`src/rtl/morse_digit_sequencer.sv`:
```
// Buffers BCD digits and keys them onto led as ITU Morse; MORSE_WORD_GAP_EN adds a 7-unit word gap after the last digit.
// Latency: accept at E0 into an idle block -> led high after E2; in_ready drops only when the DEPTH-entry FIFO is full.
module morse_digit_sequencer #(
    parameter int UNIT_CYCLES = 25_000_000,
    parameter int DEPTH       = 4,
    parameter int CW          = 25
) (
    input  logic                         clk,
    input  logic                         rst,
    input  logic                         in_valid,
    input  logic [3:0]                   digit_in,
    output logic                         in_ready,
    input  logic                         abort,
    output logic                         led,
    output logic                         busy,
    output logic [$clog2(DEPTH+1)-1:0]   fifo_count,
    output logic                         bad_digit
);

    localparam int AW = $clog2(DEPTH);
    localparam int NW = $clog2(DEPTH + 1);
    localparam logic [CW-1:0] DOT_LAST   = CW'(UNIT_CYCLES - 1);
    localparam logic [CW-1:0] DASH_LAST  = CW'(3 * UNIT_CYCLES - 1);
    localparam logic [CW-1:0] CHAR_EARLY = CW'(3 * UNIT_CYCLES - 2);

    typedef enum logic [2:0] {
        IDLE,
        LOAD,
        MARK,
        SPACE,
        CHARGAP
`ifdef MORSE_WORD_GAP_EN
        , WORDGAP
`endif
    } state_t;

    state_t          state, state_nxt;
    logic [3:0]      mem [DEPTH];
    logic [AW-1:0]   wr_ptr, rd_ptr;
    logic            push, pop;
    logic [CW-1:0]   cnt, cnt_last;
    logic            phase_done;
    logic [2:0]      sym_left, sym_left_nxt;
    logic [4:0]      pattern, pattern_nxt;

    // MSB-first symbol pattern, 1 = dash
    function automatic logic [4:0] encode(input logic [3:0] d);
        case (d)
            4'd0:    encode = 5'b11111;
            4'd1:    encode = 5'b01111;
            4'd2:    encode = 5'b00111;
            4'd3:    encode = 5'b00011;
            4'd4:    encode = 5'b00001;
            4'd5:    encode = 5'b00000;
            4'd6:    encode = 5'b10000;
            4'd7:    encode = 5'b11000;
            4'd8:    encode = 5'b11100;
            4'd9:    encode = 5'b11110;
            default: encode = 5'b00000;
        endcase
    endfunction

    assign in_ready = (fifo_count != NW'(DEPTH));
    assign push     = in_valid && in_ready && (digit_in <= 4'd9) && !abort;
    assign pop      = (state == LOAD) && !abort;
    assign busy     = (state != IDLE) || (fifo_count != '0);

    always_comb begin
        cnt_last = DOT_LAST;
        case (state)
            MARK:    cnt_last = pattern[4] ? DASH_LAST : DOT_LAST;
            CHARGAP: cnt_last = DASH_LAST;
            default: cnt_last = DOT_LAST;
        endcase
    end

    assign phase_done = (cnt == cnt_last);

    always_comb begin
        state_nxt    = state;
        sym_left_nxt = sym_left;
        pattern_nxt  = pattern;
        if (abort) begin
            state_nxt = IDLE;
        end else begin
            case (state)
                IDLE: begin
                    if (fifo_count != '0) state_nxt = LOAD;
                end
                LOAD: begin
                    state_nxt    = MARK;
                    pattern_nxt  = encode(mem[rd_ptr]);
                    sym_left_nxt = 3'd5;
                end
                MARK: begin
                    if (phase_done) begin
                        sym_left_nxt = sym_left - 3'd1;
                        state_nxt    = (sym_left > 3'd1) ? SPACE : CHARGAP;
                    end
                end
                SPACE: begin
                    if (phase_done) begin
                        pattern_nxt = {pattern[3:0], 1'b0};
                        state_nxt   = MARK;
                    end
                end
                CHARGAP: begin
                    // Leave one cycle early when a digit is waiting so the LOAD cycle
                    // falls inside the gap and the visible low stays exactly 3 units.
                    if ((fifo_count != '0) && (cnt >= CHAR_EARLY)) begin
                        state_nxt = LOAD;
                    end else if (phase_done) begin
`ifdef MORSE_WORD_GAP_EN
                        state_nxt    = WORDGAP;
                        sym_left_nxt = 3'd4;
`else
                        state_nxt    = IDLE;
`endif
                    end
                end
`ifdef MORSE_WORD_GAP_EN
                WORDGAP: begin
                    // four single-unit phases keep the counter inside the 3-unit range
                    if (phase_done) begin
                        sym_left_nxt = sym_left - 3'd1;
                        if (sym_left == 3'd1) state_nxt = IDLE;
                    end
                end
`endif
                default: state_nxt = IDLE;
            endcase
        end
    end

    always_ff @(posedge clk or negedge rst) begin
        if (!rst) begin
            state     <= IDLE;
            cnt       <= '0;
            sym_left  <= '0;
            pattern   <= '0;
            led       <= 1'b0;
            bad_digit <= 1'b0;
        end else begin
            state    <= state_nxt;
            sym_left <= sym_left_nxt;
            pattern  <= pattern_nxt;
            if ((state_nxt != state) || phase_done || (state == IDLE)) begin
                cnt <= '0;
            end else begin
                cnt <= cnt + CW'(1);
            end
            led       <= (state_nxt == MARK);
            bad_digit <= in_valid && in_ready && (digit_in > 4'd9) && !abort;
        end
    end

    always_ff @(posedge clk or negedge rst) begin
        if (!rst) begin
            wr_ptr     <= '0;
            rd_ptr     <= '0;
            fifo_count <= '0;
        end else if (abort) begin
            wr_ptr     <= '0;
            rd_ptr     <= '0;
            fifo_count <= '0;
        end else begin
            if (push) wr_ptr <= wr_ptr + AW'(1);
            if (pop)  rd_ptr <= rd_ptr + AW'(1);
            case ({push, pop})
                2'b10:   fifo_count <= fifo_count + NW'(1);
                2'b01:   fifo_count <= fifo_count - NW'(1);
                default: fifo_count <= fifo_count;
            endcase
        end
    end

    always_ff @(posedge clk) begin
        if (push) mem[wr_ptr] <= digit_in;
    end

endmodule

```
`config.mk`:
```
export PLATFORM = ihp-sg13g2
export DESIGN_NAME = morse_digit_sequencer
export DESIGN_NICKNAME = d
export VERILOG_FILES = /design/src/rtl/morse_digit_sequencer.sv
export SDC_FILE = /design/constraint.sdc
export NUM_CORES = 1
export LEC_CHECK = 0
export BUFFER_PORTS_ARGS = -buffer_cell sg13g2_buf_2
export CELL_PAD_IN_SITES_DETAIL_PLACEMENT = 2
export CELL_PAD_IN_SITES_GLOBAL_PLACEMENT = 2
export CORE_UTILIZATION = 43
export CTS_CLUSTER_SIZE = 6
export DETAILED_ROUTE_END_ITERATION = 16
export PLACE_DENSITY = 0.83
export SETUP_SLACK_MARGIN = 0.02
export SYNTH_ARGS = -nofsm -noshare
export SYNTH_HDL_FRONTEND = slang
export SYNTH_SLANG_ARGS = --single-unit
```
`constraint.sdc`:
```
create_clock -name clk -period 1.9 [get_ports clk]
set_clock_uncertainty 0.2 [all_clocks]
set_input_delay 0 -clock clk [delete_from_list [all_inputs] [get_ports clk]]
set_output_delay 0 -clock clk [all_outputs]
set_load 0.01 [all_outputs]
```
==> impl_metrics.env, run 1 <==
export IMPL_finalCriticalPeriod_ps=1780
export IMPL_number_of_max_fanout_violations_in_the_final_report=1
export IMPL_whs_ps=25.7
export IMPL_synth_compound_area_share_pct=5.90
export IMPL_track_usage_pct=7.28
export IMPL_rsz0062_at_grt="false"
export IMPL_run_status="finished with violations"
export IMPL_synthesis_area_sq_um=5910
export IMPL_layout_worst_path_cycle_share_pct=93.5
export IMPL_synthMostInstantiatedCell="sg13g2_dfrbpq_1"
export IMPL_timing_worst_setup_path_type="flop to flop"
export IMPL_fin_tns_setup_ps=0
export IMPL_post_synth_top_area_cell="sg13g2_dfrbpq_1"
export IMPL_synth_cell_type_count=33
export IMPL_gp_routability_congestion=0.451
export IMPL_yosys_area_share_simple_pct=21.6
export IMPL_hold_path_class="input pin to async pin"
export IMPL_yosys_top_cells_area="sg13g2_dfrbpq_1, sg13g2_mux2_1, sg13g2_nor2_1"
export IMPL_finalWirelength_microns=11900
export IMPL_overflow=0
export IMPL_ir_drop_uv=4790
export IMPL_num_fill_cells=826
export IMPL_global_route_usage_metal2_pct=20.1
export IMPL_setup_crit_end_kind="flop"
export IMPL_rr_startpoint="cnt[19]"
export IMPL_maxCapViolations=0
export IMPL_final_cells=391
export IMPL_worst_setup_path_startpoint="cnt[19]"
export IMPL_fin_ws_ps=124
export IMPL_grt_pass1_vias=2779
export IMPL_route_detailed_vias_per_inst=6.44
export IMPL_timing_critical_path_slowest_stage_cell="sg13g2_and4_2"
export IMPL_ys_ff_latch=61
export IMPL_grt_start_max_net_pins=17
export IMPL_regArea_sq_um=2990
export IMPL_share_of_post_route_cells_with_drive_strength_above_1_pct=9.72
export IMPL_dp_cells=358
export IMPL_power_density_nw_per_um2=622
export IMPL_worstPathBufferInverterCount=0
export IMPL_critPathMaxStageDelay_ps=270
export IMPL_grt_most_used_layer="Metal2"
export IMPL_total_leakage_power_nw=432
export IMPL_drt_initial_drc_count=120
export IMPL_ctsHtreeMaxLevel=4
export IMPL_grtUsagemetal3_pct=10.2
export IMPL_worst_slew_pin_slew_ps=399
export IMPL_tap_cell_count=0
export IMPL_yosysTopAreaCellShare_pct=50.6
export IMPL_reg2reg_setup_slack_ps=120
export IMPL_cts_buffers_inserted=17
export IMPL_cp_data_required_time_ps=1910
export IMPL_ys_top_cells_by_count="sg13g2_dfrbpq_1, sg13g2_nor2_1, sg13g2_mux2_1"
export IMPL_area_growth_synth_to_final_pct=13.5
export IMPL_seq_area_frac_synth_pct=50.6
export IMPL_synthXorXnorAreaFrac_pct=7.86
export IMPL_dominant_combinational_cell_family_by_area_after_synthesis="simple AND/OR/NAND/NOR gates"
export IMPL_timing_rr_end="pattern[0]"
export IMPL_hpwlAfterDp_microns=8270
export IMPL_wl_per_cell_microns=30.3
export IMPL_slew_viol_final=0
export IMPL_timing_critical_path_fanout_max=6
export IMPL_cts_root_buf="sg13g2_buf_4"
export IMPL_antenna_found_initial=0
export IMPL_clockBufferDepth=2
export IMPL_synth_warnings=1
export IMPL_achievable_frequency_mhz=563
export IMPL_path_depth=6
export IMPL_clk_latency_ps=330
export IMPL_gr_usage_metal4_pct=0.0786
export IMPL_cp_cell_sequence="and4_2 > and3_2 > and4_1 > and2_1 > o21ai_1 > mux2_1"
export IMPL_syn_inst=322
export IMPL_report_final_hold_viol_count=0
export IMPL_die_width_microns=152
export IMPL_worstRegToRegCells=6
export IMPL_detailroute_via_count=2519
export IMPL_placementRows=30
export IMPL_post_route_drc_count=0
export IMPL_postSynth_topFlopCell="sg13g2_dfrbpq_1"
export IMPL_first_pass_iters=4
export IMPL_yosys_mux_area_fraction_pct=9.98
export IMPL_grt_pass1_wl_microns=19000
export IMPL_path_clk_slew_ps=30
export IMPL_slew_headroom_pct=84.1
export IMPL_die_height_microns=152
export IMPL_failed_checks="fanout limit"
export IMPL_diodes=0
export IMPL_post_synth_cell_area_avg_sq_um=18.3
export IMPL_footprint_of_the_multi_input_gates_sq_um=2680
export IMPL_cts_sink_count=61
export IMPL_endpoint="pattern[0]"
export IMPL_pre_cts_slack_ps=98.3
export IMPL_drtAntennaViolNets=0
export IMPL_tritoncts_clock_tree="done"
export IMPL_cpLargestDelayFamily="simple AND/OR/NAND/NOR gates"
export IMPL_critPathArrivalTime_ps=1790
export IMPL_placement_io_buffers=14
export IMPL_die_area_sq_um=23200
export IMPL_finalSetupViolations=0
export IMPL_finish_net_count=398
export IMPL_critical_path_startpoint_type="flop"
export IMPL_core_area_sq_um=13200
export IMPL_ioPinCount=15
export IMPL_start_util_pct=44.7
[worst min-delay path by stage]
stage	depth (start not counted)	endpoint	start	slack, ps
floorplan	2	bad_digit	in_valid	-110
global placement	3	bad_digit	in_valid	-30
detailed placement	3	bad_digit	in_valid	-10
CTS	2	sym_left[1]	rst	20
global route	2	sym_left[1]	rst	10
finish	2	sym_left[1]	rst	30
[final cells by class]
type | instances | share of cell area [%]
flip-flops and latches | 61 | 44.6
multi-input cells | 237 | 40.0
repair buffers | 45 | 6.68
clock buffers | 17 | 5.84
tie cells | 16 | 1.73
inverters | 12 | 0.974
clock inverters | 3 | 0.244
[worst reg2reg max path, delay by kind of cell (launching register included)]
| kind | cells | stage delay [ps] |
|---|---|---|
| AOI/OAI and AO/OA | 1 | 220 |
| DFF | 1 | 230 |
| muxes | 1 | 190 |
| and+or+nand+nor | 4 | 810 |
[power by group]
group / internal, W / switching [W] / total, W
Clock: 0.000638 / 0.000372 / 0.00101
Sequential: 0.00209 / 0.000158 / 0.00225
Combinational: 0.000457 / 0.000459 / 0.000915
[registers in the layout, indices dropped and copies added, names as in the netlist]
register    count
bad_digit       1
cnt            25
fifo_count      3
led             1
mem            16
pattern         5
rd_ptr          2
state           3
sym_left        3
wr_ptr          2
[cell usage in the layout, fill, tap and decap left out, drive strengths merged, types with 6 or more instances in the layout]
cell type | netlist | routed
a21oi | 8 | 8
nand3 | 18 | 18
and2 | 6 | 6
a221oi | 6 | 6
mux2 | 24 | 24
dlygate4sd3 | 0 | 10
nor3 | 11 | 11
buf | 11 | 52
nand4 | 9 | 9
tiehi | 1 | 16
inv | 12 | 15
o21ai | 14 | 14
nand2 | 17 | 17
xnor2 | 18 | 18
nor2b | 6 | 6
nor2 | 50 | 50
dfrbpq | 61 | 61
xor2 | 14 | 14
[kinds of logic (layout without fill, tap and decap cells)]
kind of cell           count (synthesis)  in the layout
XOR/XNOR                              32             32
flip-flops                            61             61
AND/OR/NAND/NOR                      144            144
AO/OA/AOI/OAI                         33             33
other                                  1             16
buffers and inverters                 23             77
multiplexers                          28             28
[what timing repair did]
item	CTS	global route
setup endpoints to repair	0	28
hold buffers	10	0
resized for setup	0	2
endpoints found under the hold margin	50	0
setup buffers	0	3
[layer usage]
layer	share of wire [%]	wire (microns)
Metal4	0.73	86
Metal2	59	7020
Metal5	0	0
Metal3	40	4750
[through the flow]
stage | utilization [%] | power [W] | area (sq um)
CTS | 50.5 | 0.00417 | 6680
detailed placement | 46.2 | 0.00311 | 6110
floorplan | - | 0.00285 | 6020
global placement | 46.2 | 0.00306 | 6110
global route | 50.7 | 0.00436 | 6710
finish | 50.7 | 0.00417 | 6710
Power figures use the tool's default switching activity.
==> run 2: changes to the inputs <==
Settings changed: RECOVER_POWER set to 100.
==> run 2 against run 1 <==
The flow still finishes with violations (fanout limit). Utilization shrank 0.12 points. Worst hold slack better by 25 ps. Design area decreased by 0.24%. Combinational power fell by 1%. Clock power hardly changed.
==> impl_metrics.env, run 2 (synthesized netlist as in run 1, its figures left out) <==
export IMPL_cts_sink_count=61
export IMPL_die_height_microns=152
export IMPL_maxCapViolations=0
export IMPL_critPathArrivalTime_ps=1810
export IMPL_total_leakage_power_nw=433
export IMPL_run_status="finished with violations"
export IMPL_setup_crit_end_kind="flop"
export IMPL_path_clk_slew_ps=30
export IMPL_area_growth_synth_to_final_pct=13.2
export IMPL_finish_net_count=398
export IMPL_clockBufferDepth=2
export IMPL_cpLargestDelayFamily="simple AND/OR/NAND/NOR gates"
export IMPL_registers_top_by_ff_count="cnt"
export IMPL_drt_metal2_wl_microns=7100
export IMPL_layout_commonest_cell="sg13g2_dfrbpq_1"
export IMPL_post_layout_total_power_w=0.00416
export IMPL_drt_initial_drc_count=128
export IMPL_finish_instance_area_sq_um=6690
export IMPL_slew_viol_final=0
export IMPL_largest_register_ffs=25
export IMPL_tritoncts_clock_tree="done"
export IMPL_mostFrequentLayoutCells="sg13g2_dfrbpq_1, sg13g2_nor2_1, sg13g2_buf_1"
export IMPL_finalWirelength_microns=11900
export IMPL_die_width_microns=152
export IMPL_metal4RoutedLength_microns=55
export IMPL_antenna_found_initial=0
export IMPL_start_util_pct=44.7
export IMPL_detailroute_via_count=2536
export IMPL_worst_slew_pin_slew_ps=392
export IMPL_failed_checks="fanout limit"
export IMPL_diodes=0
export IMPL_slew_headroom_pct=84.4
export IMPL_rsz0062_at_grt="false"
export IMPL_hpwlAfterDp_microns=8270
export IMPL_critPathMaxStageDelay_ps=270
export IMPL_cts_root_buf="sg13g2_buf_4"
export IMPL_track_usage_pct=7.28
export IMPL_timing_critical_path_fanout_max=7
export IMPL_timing_critical_path_slowest_stage_cell="sg13g2_and4_2"
export IMPL_hold_path_class="input pin to flop"
export IMPL_detailed_place_area_sq_um=6110
export IMPL_route_detailed_vias_per_inst=6.49
export IMPL_share_of_post_route_cells_with_drive_strength_above_1_pct=7.16
export IMPL_placementRows=30
export IMPL_report_final_hold_viol_count=0
export IMPL_die_area_sq_um=23200
export IMPL_first_pass_iters=4
export IMPL_layout_top_registers="cnt (25), mem (16), pattern (5)"
export IMPL_gp_routability_congestion=0.451
export IMPL_timing_worst_setup_path_type="flop to flop"
export IMPL_power_density_nw_per_um2=622
export IMPL_worstPathBufferInverterCount=1
export IMPL_fin_tns_setup_ps=0
export IMPL_tap_cell_count=0
export IMPL_grt_start_max_net_pins=17
export IMPL_drtAntennaViolNets=0
export IMPL_wl_per_cell_microns=30.5
export IMPL_clk_latency_ps=330
export IMPL_overflow=0
export IMPL_placement_io_buffers=14
export IMPL_finalCriticalPeriod_ps=1790
export IMPL_number_of_max_fanout_violations_in_the_final_report=1
export IMPL_ir_drop_uv=4800
export IMPL_route_metal3_wl_microns=4750
export IMPL_ctsHtreeMaxLevel=4
export IMPL_ioPinCount=15
export IMPL_achievable_frequency_mhz=559
export IMPL_critical_path_startpoint_type="flop"
export IMPL_layout_worst_path_cycle_share_pct=94.2
export IMPL_cp_data_required_time_ps=1920
export IMPL_finalSetupViolations=0
export IMPL_core_area_sq_um=13200
export IMPL_cts_buffers_inserted=17
export IMPL_grt_pass1_wl_microns=19000
export IMPL_post_route_drc_count=0
export IMPL_critical_path_most_common_cell="sg13g2_and2_1"
export IMPL_grt_pass1_vias=2779
export IMPL_cp_cell_sequence="and4_2 > and3_1 > and4_1 > and2_1 > buf_1 > a221oi_1 > and2_1"
[run 2: cell count changes in the layout (fill, tap and decap cells not counted)]
cell           previous run  this run
sg13g2_buf_1             18        27
sg13g2_buf_2             17         8
sg13g2_and3_1             2         3
sg13g2_and3_2             1         0
[run 2: worst paths after layout]
path / start / endpoint / slack (ps) / cells past startpoint
setup reg to reg: cnt[19] / led / 110 / 7
min in group asynchronous: rst / sym_left[1] / 60 / 2
hold reg to reg: cnt[0] / cnt[0] / 120 / 1
max in group asynchronous: rst / cnt[19] / 860 / 4
setup / recovery: cnt[19] / led / 110 / 7
hold / removal: abort / fifo_count[1] / 50 / 3
[run 2: per-stage QoR]
step           cells  utilization, %  setup WS, ps  hold WS (ps)
5_1_grt          391            50.6          14.4          42.3
4_1_cts          388            50.5          83.2          15.4
6_report         391            50.6           111          50.2
3_5_place_dp     358            46.2          98.3         -13.6
2_1_floorplan    337               -           326          -111
3_3_place_gp     358            46.2           169         -31.6
[run 2: power by group]
part | switching [W] | internal, W
registers | 0.000158 | 0.00209
clock network | 0.000371 | 0.000638
logic | 0.000461 | 0.000443
total | 0.000990 | 0.00317
[run 2: final cells by class]
cell class / count / area [sq um]
Clock buffer: 17 / 392
Clock inverter: 3 / 16.3
Fill cell: 827 / 6540
Inverter: 12 / 65.3
Multi-Input combinational cell: 237 / 2680
Sequential cell: 61 / 2990
Tie cell: 16 / 116
Timing Repair Buffer: 45 / 432
[run 2: tightest hold or removal path, delay by kind of cell]
family | cells | cell delay [ps]
and+or+nand+nor | 1 | 50
buffers and inverters | 2 | 490
[run 2: metal layers]
| layer | vias up | GRT usage (%) | share of wire, % |
|---|---|---|---|
| Metal1 | 1299 | - | - |
| Metal2 | 1225 | 20.1 | 60 |
| Metal3 | 12 | 10.2 | 40 |
| Metal4 | 0 | 0.0786 | 0.46 |
| Metal5 | - | 0 | 0 |
[run 2: timing repair]
item | in CTS | in global routing
endpoints found under the setup margin | 0 | 28
hold buffers | 10 | 0
hold endpoints to repair | 50 | 0
resized for setup | 0 | 2
setup buffers | 0 | 3
==> run 3: changes to the inputs <==
Settings changed: PLACE_DENSITY 0.83 to unset, PLACE_DENSITY_LB_ADDON set to 0.1.
==> run 3 against run 2 <==
The flow still finishes with violations (fanout limit). Global-route usage fell by 0.38 points. Clock power about the same. Register-to-register slack gained 50 ps. Largest power group unchanged. Utilization is 0.38 points lower. Count of clock-buffer cells in the layout stayed put. Die area unchanged. Routed wire length down 8.2%.
==> impl_metrics.env, run 3 (synthesized netlist as in run 1, its figures left out) <==
export IMPL_critical_path_startpoint_type="flop"
export IMPL_cp_data_required_time_ps=1890
export IMPL_rsz0062_at_grt="false"
export IMPL_grt_pass1_vias=2774
export IMPL_grtUsagemetal3_pct=10.6
export IMPL_finalWirelength_microns=10900
export IMPL_power_frac_clock_pct=24.9
export IMPL_finalCriticalPeriod_ps=1740
export IMPL_slew_viol_final=0
export IMPL_die_area_sq_um=23200
export IMPL_report_final_hold_viol_count=0
export IMPL_run_status="finished with violations"
export IMPL_timing_worst_setup_path_type="flop to flop"
export IMPL_power_density_nw_per_um2=615
export IMPL_cts_buffers_inserted=17
export IMPL_cts_sink_count=61
export IMPL_layout_commonest_cell="sg13g2_dfrbpq_1"
export IMPL_detailed_place_area_sq_um=6110
export IMPL_fin_tns_setup_ps=0
export IMPL_overflow=0
export IMPL_ctsHtreeMaxLevel=4
export IMPL_wl_per_cell_microns=28.2
export IMPL_swShare_pct=22.8
export IMPL_grt_start_max_net_pins=17
export IMPL_die_width_microns=152
export IMPL_die_height_microns=152
export IMPL_largest_register_ffs=25
export IMPL_placementRows=30
export IMPL_start_util_pct=44.7
export IMPL_path_clk_slew_ps=30
export IMPL_number_of_max_fanout_violations_in_the_final_report=1
export IMPL_ioPinCount=15
export IMPL_area_growth_synth_to_final_pct=12.4
export IMPL_gr_usage_metal4_pct=0
export IMPL_layout_worst_path_cycle_share_pct=91.7
export IMPL_ir_drop_uv=6480
export IMPL_post_cts_setup_buffers=0
export IMPL_antenna_found_initial=0
export IMPL_drtAntennaViolNets=0
export IMPL_clk_latency_ps=330
export IMPL_track_usage_pct=6.90
export IMPL_route_detailed_vias_per_inst=6.24
export IMPL_setup_crit_end_kind="flop"
export IMPL_hold_path_class="input pin to flop"
export IMPL_tritoncts_clock_tree="done"
export IMPL_finish_instance_area_sq_um=6640
export IMPL_whs_ps=62.9
export IMPL_global_route_usage_metal2_pct=17.9
export IMPL_slew_headroom_pct=85.0
export IMPL_drt_initial_drc_count=100
export IMPL_finish_net_count=394
export IMPL_share_of_post_route_cells_with_drive_strength_above_1_pct=6.72
export IMPL_first_pass_iters=4
export IMPL_final_cells=387
export IMPL_post_route_drc_count=0
export IMPL_clockBufferDepth=2
export IMPL_grt_most_used_layer="Metal2"
export IMPL_power_sequential_fraction_pct=54.8
export IMPL_num_fill_cells=824
export IMPL_dp_cells=359
export IMPL_maxCapViolations=0
export IMPL_tap_cell_count=0
export IMPL_cts_root_buf="sg13g2_buf_4"
export IMPL_mostFrequentLayoutCells="sg13g2_dfrbpq_1, sg13g2_nor2_1, sg13g2_buf_1"
export IMPL_core_area_sq_um=13200
export IMPL_power_internal_w=0.00315
export IMPL_diodes=0
export IMPL_power_switching_w=0.000932
export IMPL_placement_io_buffers=14
export IMPL_failed_checks="fanout limit"
export IMPL_pwr_share_comb_pct=20.3
export IMPL_worst_slew_pin_slew_ps=375
export IMPL_registers_top_by_ff_count="cnt"
export IMPL_fin_util_pct=50.2
export IMPL_total_leakage_power_nw=436
export IMPL_critPathArrivalTime_ps=1730
export IMPL_layout_top_registers="cnt (25), mem (16), pattern (5)"
export IMPL_detailroute_via_count=2413
export IMPL_timing_critical_path_fanout_max=7
export IMPL_gp_routability_congestion=0.452
export IMPL_achievable_frequency_mhz=574
export IMPL_finalSetupViolations=0
export IMPL_hpwlAfterDp_microns=8080
export IMPL_grt_pass1_wl_microns=18100
## run 3: worst paths after layout
path | startpoint | end | cells past startpoint | slack (ps)
worst max register to register | cnt[19] | sym_left[2] | 7 | 160
min in group asynchronous | rst | fifo_count[2] | 2 | 160
worst min-delay path | digit_in[0] | mem[1][0] | 3 | 60
max in group asynchronous | rst | pattern[2] | 4 | 800
worst max-delay path | cnt[19] | sym_left[2] | 7 | 160
worst min register to register | mem[1][1] | mem[1][1] | 1 | 120
## run 3: final cells by class
cell class / count / area, sq um / share of cell area [%]
timing repair buffer: 41 / 383 / 5.77
inverter: 12 / 65.3 / 0.984
clock buffer: 17 / 392 / 5.90
clock inverter: 3 / 16.3 / 0.246
multi-input combinational: 237 / 2680 / 40.3
tie: 16 / 116 / 1.75
sequential: 61 / 2990 / 45.0
## run 3: power groups by stage
stage	clock, W	combinational, W	sequential, W
CTS	0.00104	0.000857	0.00224
global placement	0	0.000819	0.00225
global route	0.00111	0.000935	0.00226
finish	0.00102	0.000829	0.00223
detailed placement	0	0.000839	0.00225
floorplan	0	0.000649	0.00220
## run 3: critical path, cell delays in order, from the launching register on
cell and delay, ps:
sg13g2_dfrbpq_1 230, sg13g2_and4_1 260, sg13g2_and3_1 190, sg13g2_and4_1 210, sg13g2_and2_1 130, sg13g2_buf_1 160, sg13g2_a221oi_1 120, sg13g2_a221oi_1 100
## run 3: metrics by stage
step	worst slack [ps]	power (W)
floorplan	326	0.00285
global placement	232	0.00307
detailed placement	149	0.00309
CTS	132	0.00414
global route	25.3	0.00430
finish	158	0.00408
## run 3: timing repair
action	in CTS	in global routing
endpoints found under the hold margin	60	0
endpoints found under the setup margin	0	4
gates resized for setup	0	1
hold buffers	8	0
## run 3: per-layer routing
metal	routed length (microns)	vias up
Metal5	0	-
Metal4	36	0
Metal3	4790	12
Metal2	6100	1113
Metal1	-	1288
